### src/rtl/mips_mem_pkg.sv
// Shared encodings for the MIPS64 load/store path: access sizes, memwrite codes, controller states.
// Latency: n/a (types, constants and pure functions only).
// Backpressure: n/a.
package mips_mem_pkg;

    // CPU access size codes
    localparam logic [1:0] SZ_B = 2'd0;
    localparam logic [1:0] SZ_W = 2'd1;
    localparam logic [1:0] SZ_D = 2'd2;

    // memwrite strobe codes seen by the mem data port
    localparam logic [1:0] MW_NONE  = 2'd0;
    localparam logic [1:0] MW_WORD  = 2'd1;
    localparam logic [1:0] MW_BYTE  = 2'd2;
    localparam logic [1:0] MW_DWORD = 2'd3;

    typedef enum logic [1:0] {
        IDLE  = 2'd0,
        ISSUE = 2'd1,
        ACK   = 2'd2,
        WAIT  = 2'd3
    } ctrl_state_t;

    // Illegal size or address not naturally aligned for the access size.
    function automatic logic access_bad(input logic [1:0] sz, input logic [2:0] lo);
        logic bad;
        case (sz)
            SZ_B:    bad = 1'b0;
            SZ_W:    bad = (lo[1:0] != 2'b00);
            SZ_D:    bad = (lo != 3'b000);
            default: bad = 1'b1;
        endcase
        return bad;
    endfunction

    // Map an access size onto the memwrite code; only called for legal sizes.
    function automatic logic [1:0] mw_code(input logic [1:0] sz);
        logic [1:0] code;
        case (sz)
            SZ_B:    code = MW_BYTE;
            SZ_W:    code = MW_WORD;
            default: code = MW_DWORD;
        endcase
        return code;
    endfunction

endpackage

### src/rtl/mem_ctrl_if.sv
// Bundle of the CPU request/response signals and the mem data-port strobes around mem_ctrl.
// Latency: n/a (wires only).
// Backpressure: CPU side sees busy/done; mem side is the ready low->high round trip.
// master = the load/store controller; slave = the environment (CPU plus mem).
interface mem_ctrl_if #(
    parameter int N = 64
);
    // CPU side
    logic         req;
    logic         we;
    logic [1:0]   size;
    logic         uns;
    logic [N-1:0] addr;
    logic [N-1:0] wdata;
    logic         busy;
    logic         done;
    logic         err;
    logic [N-1:0] rdata;
    // mem side
    logic         dword;
    logic         memread;
    logic [1:0]   memwrite;
    logic [N-1:0] dataadr;
    logic [N-1:0] writedata;
    logic [N-1:0] readdata;
    logic         ready;

    modport master (
        input  req, we, size, uns, addr, wdata, readdata, ready,
        output busy, done, err, rdata, dword, memread, memwrite, dataadr, writedata
    );

    modport slave (
        output req, we, size, uns, addr, wdata, readdata, ready,
        input  busy, done, err, rdata, dword, memread, memwrite, dataadr, writedata
    );
endinterface

### src/rtl/mem_ctrl_load_align.sv
// Load extraction: picks byte/word/dword out of readdata (big-endian in the low 32-bit word) and extends it.
// Latency: combinational.
// Backpressure: none.
// Ports: readdata (raw mem data), offset (addr[1:0]), size (SZ_*), uns (1 = zero-extend) -> value.
module load_align
    import mips_mem_pkg::*;
#(
    parameter int N = 64
) (
    input  logic [N-1:0] readdata,
    input  logic [1:0]   offset,
    input  logic [1:0]   size,
    input  logic         uns,
    output logic [N-1:0] value
);

    logic [7:0] byte_sel;

    always_comb begin
        byte_sel = readdata[7:0];
        value    = readdata;
        // Byte offset 0 is the most significant byte of the word.
        case (offset)
            2'd0:    byte_sel = readdata[31:24];
            2'd1:    byte_sel = readdata[23:16];
            2'd2:    byte_sel = readdata[15:8];
            default: byte_sel = readdata[7:0];
        endcase
        case (size)
            SZ_B:    value = {{(N-8){byte_sel[7] & ~uns}}, byte_sel};
            SZ_W:    value = {{(N-32){readdata[31] & ~uns}}, readdata[31:0]};
            default: value = readdata;
        endcase
    end

endmodule

### src/rtl/mem_ctrl.sv
// Load/store initiator between the MIPS64 datapath and the mem data port, with watchdog abort.
// Latency: strobe 1 cycle after accept, done 1 cycle after ready returns; alignment error done 1 cycle after accept.
// Backpressure: req only taken in IDLE with ready high, otherwise dropped; busy tells the CPU.
// Ports: clk, reset (async, active high), bus (mem_ctrl_if.master: CPU req/we/size/uns/addr/wdata ->
//        busy/done/err/rdata; mem dword/memread/memwrite/dataadr/writedata <- readdata/ready).
// TIMEOUT must be at least 2.
module mem_ctrl
    import mips_mem_pkg::*;
#(
    parameter int N       = 64,
    parameter int TIMEOUT = 64
) (
    input  logic            clk,
    input  logic            reset,
    mem_ctrl_if.master      bus
);

    localparam int WDW = $clog2(TIMEOUT + 1);
    localparam logic [WDW-1:0] WD_MAX = WDW'(TIMEOUT);

    ctrl_state_t  state;
    logic [WDW-1:0] wd;
    logic         err_pend;   // misaligned/illegal request waiting one cycle to report
    logic         l_we;
    logic         l_uns;
    logic [1:0]   l_size;
    logic [1:0]   l_off;
    logic [N-1:0] aligned;
    logic         req_bad;

    assign req_bad  = access_bad(bus.size, bus.addr[2:0]);
    assign bus.busy = (state != IDLE) || !bus.ready;

    load_align #(.N(N)) u_load_align (
        .readdata (bus.readdata),
        .offset   (l_off),
        .size     (l_size),
        .uns      (l_uns),
        .value    (aligned)
    );

    always_ff @(posedge clk or posedge reset) begin
        if (reset) begin
            state         <= IDLE;
            wd            <= '0;
            err_pend      <= 1'b0;
            l_we          <= 1'b0;
            l_uns         <= 1'b0;
            l_size        <= SZ_B;
            l_off         <= 2'd0;
            bus.done      <= 1'b0;
            bus.err       <= 1'b0;
            bus.rdata     <= '0;
            bus.dword     <= 1'b0;
            bus.memread   <= 1'b0;
            bus.memwrite  <= MW_NONE;
            bus.dataadr   <= '0;
            bus.writedata <= '0;
        end else begin
            bus.done <= 1'b0;
            bus.err  <= 1'b0;
            case (state)
                IDLE: begin
                    if (err_pend) begin
                        // Block acceptance this cycle so done pulses never run back to back.
                        err_pend <= 1'b0;
                        bus.done <= 1'b1;
                        bus.err  <= 1'b1;
                    end else if (bus.req && bus.ready) begin
                        if (req_bad) begin
                            err_pend <= 1'b1;
                        end else begin
                            l_we          <= bus.we;
                            l_uns         <= bus.uns;
                            l_size        <= bus.size;
                            l_off         <= bus.addr[1:0];
                            bus.dataadr   <= bus.addr;
                            bus.writedata <= bus.wdata;
                            // Strobes go out registered so they are high for the ISSUE cycle only.
                            if (bus.we) begin
                                bus.memwrite <= mw_code(bus.size);
                            end else begin
                                bus.memread <= 1'b1;
                                bus.dword   <= (bus.size == SZ_D);
                            end
                            state <= ISSUE;
                        end
                    end
                end
                ISSUE: begin
                    // mem re-arms on a held strobe, so drop it after exactly one cycle.
                    bus.memread  <= 1'b0;
                    bus.memwrite <= MW_NONE;
                    wd           <= '0;
                    state        <= ACK;
                end
                ACK: begin
                    if (!bus.ready) begin
                        wd    <= wd + WDW'(1);
                        state <= WAIT;
                    end else if (wd == WD_MAX) begin
                        bus.done  <= 1'b1;
                        bus.err   <= 1'b1;
                        bus.dword <= 1'b0;
                        state     <= IDLE;
                    end else begin
                        wd <= wd + WDW'(1);
                    end
                end
                WAIT: begin
                    // A completion arriving on the timeout edge still counts as a success.
                    if (bus.ready) begin
                        if (!l_we) begin
                            bus.rdata <= aligned;
                        end
                        bus.done  <= 1'b1;
                        bus.dword <= 1'b0;
                        state     <= IDLE;
                    end else if (wd == WD_MAX) begin
                        bus.done  <= 1'b1;
                        bus.err   <= 1'b1;
                        bus.dword <= 1'b0;
                        state     <= IDLE;
                    end else begin
                        wd <= wd + WDW'(1);
                    end
                end
                default: state <= IDLE;
            endcase
        end
    end

endmodule

### src/flat_wrapper.sv
// flat-port wrapper written by rule: the top's interface ports become plain ports
module mem_ctrl_flat import mips_mem_pkg::*;
#(
    parameter int N       = 64,
    parameter int TIMEOUT = 64
)
  (clk, reset, bus_req, bus_we, bus_size, bus_uns, bus_addr, bus_wdata, bus_readdata, bus_ready, bus_busy, bus_done, bus_err, bus_rdata, bus_dword, bus_memread, bus_memwrite, bus_dataadr, bus_writedata);
  mem_ctrl_if #(.N(N)) bus_i ();
  input  logic clk;
  input  logic reset;
  input wire logic [$bits(bus_i.req)-1:0] bus_req;
  input wire logic [$bits(bus_i.we)-1:0] bus_we;
  input wire logic [$bits(bus_i.size)-1:0] bus_size;
  input wire logic [$bits(bus_i.uns)-1:0] bus_uns;
  input wire logic [$bits(bus_i.addr)-1:0] bus_addr;
  input wire logic [$bits(bus_i.wdata)-1:0] bus_wdata;
  input wire logic [$bits(bus_i.readdata)-1:0] bus_readdata;
  input wire logic [$bits(bus_i.ready)-1:0] bus_ready;
  output wire logic [$bits(bus_i.busy)-1:0] bus_busy;
  output wire logic [$bits(bus_i.done)-1:0] bus_done;
  output wire logic [$bits(bus_i.err)-1:0] bus_err;
  output wire logic [$bits(bus_i.rdata)-1:0] bus_rdata;
  output wire logic [$bits(bus_i.dword)-1:0] bus_dword;
  output wire logic [$bits(bus_i.memread)-1:0] bus_memread;
  output wire logic [$bits(bus_i.memwrite)-1:0] bus_memwrite;
  output wire logic [$bits(bus_i.dataadr)-1:0] bus_dataadr;
  output wire logic [$bits(bus_i.writedata)-1:0] bus_writedata;
  assign bus_i.req = bus_req;
  assign bus_i.we = bus_we;
  assign bus_i.size = bus_size;
  assign bus_i.uns = bus_uns;
  assign bus_i.addr = bus_addr;
  assign bus_i.wdata = bus_wdata;
  assign bus_i.readdata = bus_readdata;
  assign bus_i.ready = bus_ready;
  assign bus_busy = bus_i.busy;
  assign bus_done = bus_i.done;
  assign bus_err = bus_i.err;
  assign bus_rdata = bus_i.rdata;
  assign bus_dword = bus_i.dword;
  assign bus_memread = bus_i.memread;
  assign bus_memwrite = bus_i.memwrite;
  assign bus_dataadr = bus_i.dataadr;
  assign bus_writedata = bus_i.writedata;
  mem_ctrl #(.N(N), .TIMEOUT(TIMEOUT)) u_core (.clk(clk), .reset(reset), .bus(bus_i));
endmodule
### config.mk
export PLATFORM = asap7
export DESIGN_NAME = mem_ctrl_flat
export DESIGN_NICKNAME = d
export VERILOG_FILES = /design/src/rtl/mips_mem_pkg.sv /design/src/rtl/mem_ctrl_if.sv /design/src/rtl/mem_ctrl_load_align.sv /design/src/rtl/mem_ctrl.sv /design/src/flat_wrapper.sv
export SDC_FILE = /design/constraint.sdc
export NUM_CORES = 1
export LEC_CHECK = 0
export ABC_AREA = 1
export BUFFER_PORTS_ARGS = -buffer_cell BUFx3_ASAP7_75t_R
export CAP_MARGIN = 20
export CORE_ASPECT_RATIO = 1.75
export CORE_UTILIZATION = 53
export CORNER = TC
export DETAILED_ROUTE_END_ITERATION = 8
export HOLD_SLACK_MARGIN = 6.0
export PLACE_DENSITY = 0.89
export SYNTH_ARGS = -nofsm -noshare
export SYNTH_HDL_FRONTEND = slang
export SYNTH_HIERARCHICAL = 1
export SYNTH_MINIMUM_KEEP_SIZE = 0
export SYNTH_SLANG_ARGS = --single-unit
### constraint.sdc
# times in ps, capacitances in fF
create_clock -name clk -period 760 [get_ports clk]
set_input_delay 76 -clock clk [delete_from_list [all_inputs] [get_ports clk]]
set_output_delay 76 -clock clk [all_outputs]
set_load 1 [all_outputs]
==> results of run 1 <==
## state kept, by name, indices dropped and copies added (netlist names)
signal,count
u_core/l_size,2
u_core/bus.dword,1
u_core/wd,7
u_core/bus.memwrite,2
u_core/l_we,1
u_core/state,2
u_core/bus.dataadr,64
u_core/bus.err,1
u_core/bus.writedata,64
u_core/bus.done,1
u_core/bus.memread,1
u_core/l_uns,1
u_core/err_pend,1
u_core/bus.rdata,64
## worst max-delay path: cells and delay by family, from the launching register on
kind | cells | cell delay, ps
AOI/OAI and AO/OA | 4 | 95
buffers and inverters | 3 | 152
DFF | 1 | 69
and+or+nand+nor | 2 | 143
## layout make-up
cell class | instances | area (sq um) | area share (%)
well taps | 168 | 4.90 | 2.37
multi-input cells | 603 | 60.7 | 29.4
clock buffers | 18 | 4.56 | 2.21
flip-flops and latches | 212 | 80.4 | 38.9
repair buffers | 410 | 36.0 | 17.4
tie cells | 212 | 9.27 | 4.48
clock inverters | 1 | 0.102 | 0.0494
inverters | 244 | 10.8 | 5.22
## cells in the mapped netlist
cell / number
INVx1: 240
NAND2x1: 217
DFFASRHQNx1: 212
OAI21x1: 150
AND3x1: 72
AO21x1: 68
OAI22x1: 31
BUFx2: 28
BUFx3: 21
NOR2x1: 16
AOI21x1: 13
BUFx4f: 13
AND2x2: 7
OA22x2: 7
BUFx6f: 6
OR3x1: 5
NAND3x1: 4
AOI211x1: 3
INVx2: 3
NOR2x2: 2
OR4x1: 2
AND4x1: 1
AOI22x1: 1
INVx3: 1
NAND2x2: 1
NOR3x1: 1
OA211x2: 1
TIEHIx1: 1
XOR2x2: 1
## power groups by stage
| stage | combinational (mW) | sequential, mW | clock, mW |
|---|---|---|---|
| finish | 0.739 | 0.682 | 0.238 |
| global route | 0.776 | 0.692 | 0.249 |
| CTS | 0.742 | 0.683 | 0.239 |
| detailed placement | 0.741 | 0.690 | 0 |
| global placement | 0.730 | 0.687 | 0 |
| floorplan | 0.451 | 0.675 | 0 |
## through the flow
stage	cells	worst slack [ps]	area (sq um)
global route	1868	249	207
CTS	1868	270	207
floorplan	1339	102	167
detailed placement	1849	273	202
finish	1868	263	207
global placement	1849	283	202
## kinds of logic (layout without fill, tap and decap cells)
| group | Yosys count | count (layout) | synth area share [%] |
|---|---|---|---|
| AOI/OAI and AO/OA | 274 | 274 | 19.8 |
| xor gates and xnor gates | 1 | 1 | 0.101 |
| other | 1 | 212 | 0.0277 |
| buffers and inverters | 312 | 673 | 10.8 |
| DFF | 212 | 212 | 50.8 |
| and+or+nand+nor | 328 | 328 | 18.5 |
## per-layer routing
metal | global-route usage (%) | vias to the layer above | share of wire [%]
M6 | 0 | 0 | 0
M4 | 5.45 | 230 | 14
M2 | 22.9 | 6200 | 29
M5 | 5.66 | 2 | 8.0
M7 | 0 | - | 0
M3 | 24.3 | 932 | 49
M1 | - | 4401 | -
## worst max-delay path by stage
stage | start | slack (ps) | cells past startpoint | end
3_3_place_gp | u_core/l_size[1]$_DFFE_PP0P_ | 283 | 9 | u_core/bus.rdata[35]$_DFFE_PP0P_
2_1_floorplan | reset | 102 | 1 | u_core/bus.dataadr[0]$_DFFE_PP0P_
5_1_grt | u_core/l_size[1]$_DFFE_PP0P_ | 249 | 9 | u_core/bus.rdata[34]$_DFFE_PP0P_
4_1_cts | u_core/l_size[1]$_DFFE_PP0P_ | 270 | 9 | u_core/bus.rdata[35]$_DFFE_PP0P_
6_report | u_core/l_size[1]$_DFFE_PP0P_ | 263 | 9 | u_core/bus.rdata[12]$_DFFE_PP0P_
3_5_place_dp | u_core/l_size[1]$_DFFE_PP0P_ | 273 | 9 | u_core/bus.rdata[35]$_DFFE_PP0P_
==> flow_summary_export.csv, run 1 <==
group,metric,value,unit
yosys,synth_top_cell_by_area,"DFFASRHQNx1",
sta,tightest_slew,299,ps
power,power.density,8020,nW/um^2
global_route,grt_max_degree,136,
cts,cts.sinks,212,
yosys,synth_top_area_share,50.8,%
sta,rsz0062_at_grt,"no",
cts,insertion_delay,81,ps
layout,area_delta_synth_final,30.7,%
die,die_width,15.1,microns
yosys,synth.avg_cell_area,0.140,sq um
yosys,ys_ff_latch,212,
cts,cts_setup_buffers,0,
sta,finalHoldViolCount,0,
setup_path,cp_max_fo,34,
routing,firstDrtPassIters,4,
routing,m4WireLength,505,microns
yosys,netlist_area,158,sq um
routing,wl,3.71,mm
global_route,grt_pass1_wl,5.76,mm
sta,fin_crit_sh,65.4,%
sta,max_freq,2.01,GHz
yosys,synthTopCellsByArea,"DFFASRHQNx1, NAND2x1, OAI21x1",
global_route,grt_pass1_vias,11100,
sta,fin_setup_tns,0,ps
place,dp_hpwl,2.90,mm
setup_path,critPathKind,"register to register",
die,dieArea,374,sq um
power,power_frac_comb,44.6,%
die,design.core.area,295,sq um
worst_hold_path,hp-start,"bus_wdata[8]",
cts,cts_resized,0,
power,p_leak,151,nW
cts,htree_levels,1,
run_status,outcome,"finished, final reports clean",
setup_path,arrival,567,ps
power,p_clk_share,14.3,%
layout,fillerInstances,1407,
routing,wire_per_inst,1.98,microns
worst_hold_path,hold-path-endpoint,"u_core/bus.writedata[8]$_DFFE_PP0P_",
setup_path,slowest_delay,118,ps
cts,path_clk_slew,23,ps
routing,vias_per_cell,6.30,
layout,drive_gt1_share,26.7,%
die,die_h,24.9,microns
sta,timing.hold.ws,11.4,ps
routing,drc,0,
routing,num_vias,11800,
power,power_frac_seq,41.1,%
sta,fin_crit,497,ps
power,switching_share,35.7,%
layout,final_common_cell,"BUFx3",
yosys,synth_cell_type_count,29,
flow_run,maxCapViolCount,0,
sta,setup_viol,0,
sta,final_max_slew_viol_count,0,
setup_path,critPathCaptureType,"register",
layout,finish.utilization,70.1,%
power,p_sw,0.593,mW
cts,root_buffer,"BUFx8",
cts,cts_tree,"done",
setup_path,critical_path.startpoint_type,"register",
routing,postRouteAntennaNets,0,
global_route,track_usage,11.8,%
sta,slew_headroom,6.45,%
setup_path,crit_path_cell_trace,"INVx2 > NOR2x2 > OAI21x1 > INVx1 > OAI21x1 > BUFx3 > OAI22x1 > AND3x1 > AO21x1",
setup_path,rrSetupSlack,263,ps
cts,hold_buffers,0,
setup_path,r2r_start,"u_core/l_size[1]$_DFFE_PP0P_",
yosys,syn_inst,1128,
cts,cts_buffer_depth,3,
routing,m3_length,1.82,mm
place,place.gp.congestion,0.603,
routing,wl_m2,1.08,mm
sta,skew,8.68,ps
die,boundaryPins,399,
setup_path,critical_path_required,829,ps
layout,final_nets,1895,
place,portBuffers,398,
setup_path,r2r_end,"u_core/bus.rdata[12]$_DFFE_PP0P_",
yosys,ys_warn_count,34,
setup_path,worst_r2r_path_depth,9,
layout,final_cell_mix,"BUFx3, INVx1, NAND2x1",
setup_path,crit_top_cell,"OAI21x1",
power,power,1.66,mW
power,ir_worst_vdd,2.55,mV
power,p_int,1.07,mW
worst_hold_path,hold_class,"primary input to register",
layout,diodes,0,
die,initial_utilization,53.6,%
cts,cts_made_buffers,12,
setup_path,crit_slowest_cell,"NOR2x2",
worst_hold_path,holdPathStages,3,
routing,drtIter0Drc,332,
global_route,overflow,0,
die,num_rows,84,
yosys,ys_seq_area_share,50.8,%
(Power assumes the default switching activity.)
==> run 2: changes to the inputs <==
--- a/config.mk
+++ b/config.mk
@@ -5,15 +5,15 @@
 export SDC_FILE = /design/constraint.sdc
 export NUM_CORES = 1
 export LEC_CHECK = 0
-export ABC_AREA = 1
+export ABC_AREA = 0
 export BUFFER_PORTS_ARGS = -buffer_cell BUFx3_ASAP7_75t_R
 export CAP_MARGIN = 20
 export CORE_ASPECT_RATIO = 1.75
-export CORE_UTILIZATION = 53
+export CORE_UTILIZATION = 52
 export CORNER = TC
 export DETAILED_ROUTE_END_ITERATION = 8
 export HOLD_SLACK_MARGIN = 6.0
-export PLACE_DENSITY = 0.89
+export PLACE_DENSITY = 0.88
 export SYNTH_ARGS = -nofsm -noshare
 export SYNTH_HDL_FRONTEND = slang
 export SYNTH_HIERARCHICAL = 1
==> constraint.sdc (replaced) <==
# times in ps, capacitances in fF
create_clock -name clk -period 470 [get_ports clk]
set_input_delay 47 -clock clk [delete_from_list [all_inputs] [get_ports clk]]
set_output_delay 47 -clock clk [all_outputs]
set_load 1 [all_outputs]
==> run 2 against run 1 <==
Net effect:
- register-to-register slack worse by 200 ps
- clock power up 58%
- worst hold slack worse by 0.86 ps
- routed wire length up 15%
- sequential power up 51%
- maximum frequency up 23%
- via count up 7.0%
- power up 71%
- cell count up 3.2%
- setup slack worse by 200 ps
- critical endpoint is now u_core/bus.writedata[39]$_DFFE_PP0P_
==> flow_summary_export.csv, run 2 <==
group,metric,value,unit
run_status,outcome,"finished, final reports clean",
setup_path,r2r_start,"u_core/state[1]$_DFFE_PP0P_",
layout,diodes,0,
cts,hold_buffers,137,
die,die_h,24.7,microns
layout,final_common_cell,"BUFx3",
routing,drc,0,
sta,fin_setup_tns,0,ps
power,power.density,13500,nW/um^2
die,design.core.area,289,sq um
die,boundaryPins,399,
yosys,ys_seq_area_share,52.4,%
yosys,ys_warn_count,34,
global_route,busiest_layer,"M3",
layout,final_nets,1956,
power,p_int,1.93,mW
setup_path,crit_end,"u_core/bus.writedata[39]$_DFFE_PP0P_",
setup_path,crit_slowest_cell,"DFFASRHQNx1",
routing,m4WireLength,654,microns
yosys,synthFlopType,"DFFASRHQNx1",
sta,setup_viol,0,
sta,skew,9.30,ps
yosys,synth_top_cell_by_area,"DFFASRHQNx1",
power,p_leak,161,nW
place,place.gp.congestion,0.601,
global_route,track_usage,13.6,%
global_route,grt_pass1_vias,12100,
worst_hold_path,hold_class,"primary input to async pin",
routing,m3_length,2.19,mm
cts,cts_setup_buffers,0,
die,num_rows,83,
power,p_clk_share,13.2,%
setup_path,critPathCaptureType,"register",
global_route,overflow,0,
cts,cts_tree,"done",
setup_path,rrSetupSlack,65,ps
power,power_frac_seq,36.2,%
setup_path,slowest_delay,101,ps
power,power_frac_comb,50.6,%
layout,drive_gt1_share,55.4,%
setup_path,crit_path_cell_trace,"AND2x2 > AND3x1 > BUFx10 > OA21x2",
routing,num_vias,12600,
routing,wire_per_inst,2.22,microns
cts,cts_buffer_depth,3,
die,initial_utilization,53.0,%
setup_path,critPathKind,"register to register",
sta,max_freq,2.47,GHz
sta,fin_crit,405,ps
global_route,grt_max_degree,99,
routing,vias_per_cell,6.54,
sta,fin_crit_sh,86.1,%
cts,cts.sinks,212,
place,dp_hpwl,2.95,mm
cts,htree_levels,1,
global_route,grt_pass1_wl,6.50,mm
setup_path,arrival,463,ps
yosys,yosysMostFrequentCell,"DFFASRHQNx1",
place,portBuffers,398,
cts,cts_made_buffers,12,
routing,drtIter0Drc,391,
yosys,ys_top_cells_by_count,"DFFASRHQNx1, INVx1, OA21x2",
setup_path,critical_path.startpoint_type,"register",
power,switching_share,32.0,%
setup_path,worst_r2r_path_depth,4,
global_route,use_m4,6.04,%
setup_path,cp_max_fo,98,
layout,top_regs,"u_core/bus.dataadr x64, u_core/bus.rdata x64, u_core/bus.writedata x64",
global_route,use_m3,29.3,%
power,ir_worst_vdd,5.79,mV
yosys,async_flop_share,100,%
yosys,syn_inst,1047,
sta,tightest_slew,285,ps
sta,finalHoldViolCount,0,
yosys,synth.avg_cell_area,0.146,sq um
sta,slew_headroom,11.0,%
die,die_width,15.0,microns
layout,final_cell_mix,"BUFx3, DFFASRHQNx1, TIEHIx1",
yosys,synth_top_area_share,52.4,%
sta,rsz0062_at_grt,"no",
place,place_ws,117,ps
power,p_sw,0.908,mW
setup_path,r2r_end,"u_core/bus.writedata[39]$_DFFE_PP0P_",
routing,firstDrtPassIters,4,
setup_path,crit_start,"u_core/state[1]$_DFFE_PP0P_",
yosys,synthTopCellsByArea,"DFFASRHQNx1, OA21x2, OR2x2",
sta,final_max_slew_viol_count,0,
cts,path_clk_slew,18,ps
cts,root_buffer,"BUFx8",
yosys,netlist_area,153,sq um
yosys,synth_cell_type_count,40,
setup_path,critical_path_required,528,ps
yosys,ys_ff_latch,212,
cts,cts_resized,0,
cts,insertion_delay,81,ps
layout,area_delta_synth_final,37.6,%
sta,fin_ws,65.4,ps
routing,postRouteAntennaNets,0,
routing,wl,4.27,mm
flow_run,maxCapViolCount,0,
die,dieArea,370,sq um
global_route,m2_usage,26.7,%
routing,wl_m2,1.21,mm
## run 2: final cells by class
cell class	instances	area, sq um
Clock buffer	17	4.26
Clock inverter	2	0.248
Fill cell	1176	78.3
Inverter	211	9.42
Multi-Input combinational cell	551	55.7
Sequential cell	212	80.4
Tap cell	166	4.84
Tie cell	212	9.27
Timing Repair Buffer	556	46.8
## run 2: logic make-up after synthesis
logic type	share of synthesized area [%]
other cells	0.0285
xor+xnor	0.523
flops	52.4
compound gates	24.8
buf+inv	11.2
simple gates	10.9
fa+ha+maj	0.0856
## run 2: power by group through the flow
stage | logic (mW) | registers, mW | clock network, mW
after global placement | 1.38 | 1.03 | 0
after global routing | 1.49 | 1.04 | 0.391
after floorplan | 0.909 | 1.02 | 0
after CTS | 1.42 | 1.02 | 0.377
final | 1.44 | 1.03 | 0.375
after detailed placement | 1.40 | 1.04 | 0
## run 2: per-layer routing
metal,up-vias,share of wire (%)
M1,4550,-
M2,6606,28
M3,1233,51
M4,204,15
M5,0,5.2
M6,0,0
M7,-,0
## run 2: per-stage QoR
step / instances / util [%] / cell area, sq um / total power [mW] / hold slack [ps]
floorplan: 1258 / - / 162 / 1.93 / 57.7
global placement: 1764 / 67.7 / 196 / 2.42 / 68.9
detailed placement: 1764 / 67.7 / 196 / 2.43 / 70.8
CTS: 1920 / 72.7 / 210 / 2.82 / 6.14
global route: 1927 / 72.9 / 211 / 2.92 / 6.02
finish: 1927 / 72.9 / 211 / 2.84 / 10.6
## run 2: worst min-delay path by stage
stage / startpoint / end / slack, ps / cells past startpoint
after floorplan: bus_size[1] / u_core/l_size[1]$_DFFE_PP0P_ / 58 / 1
final: reset / u_core/bus.rdata[24]$_DFFE_PP0P_ / 11 / 4
after global routing: bus_readdata[2] / u_core/bus.rdata[2]$_DFFE_PP0P_ / 6 / 3
after global placement: u_core/bus.memwrite[0]$_DFFE_PP0P_ / u_core/bus.memwrite[0]$_DFFE_PP0P_ / 69 / 2
after CTS: bus_we / u_core/l_we$_DFFE_PP0P_ / 6 / 3
after detailed placement: u_core/bus.memwrite[0]$_DFFE_PP0P_ / u_core/bus.memwrite[0]$_DFFE_PP0P_ / 71 / 2
## run 2: critical path: cells and delay by family (launching register included)
kind	cells	cell delay, ps
AOI/OAI and AO/OA	1	52
buffers and inverters	1	40
DFF	1	101
and+or+nand+nor	2	105
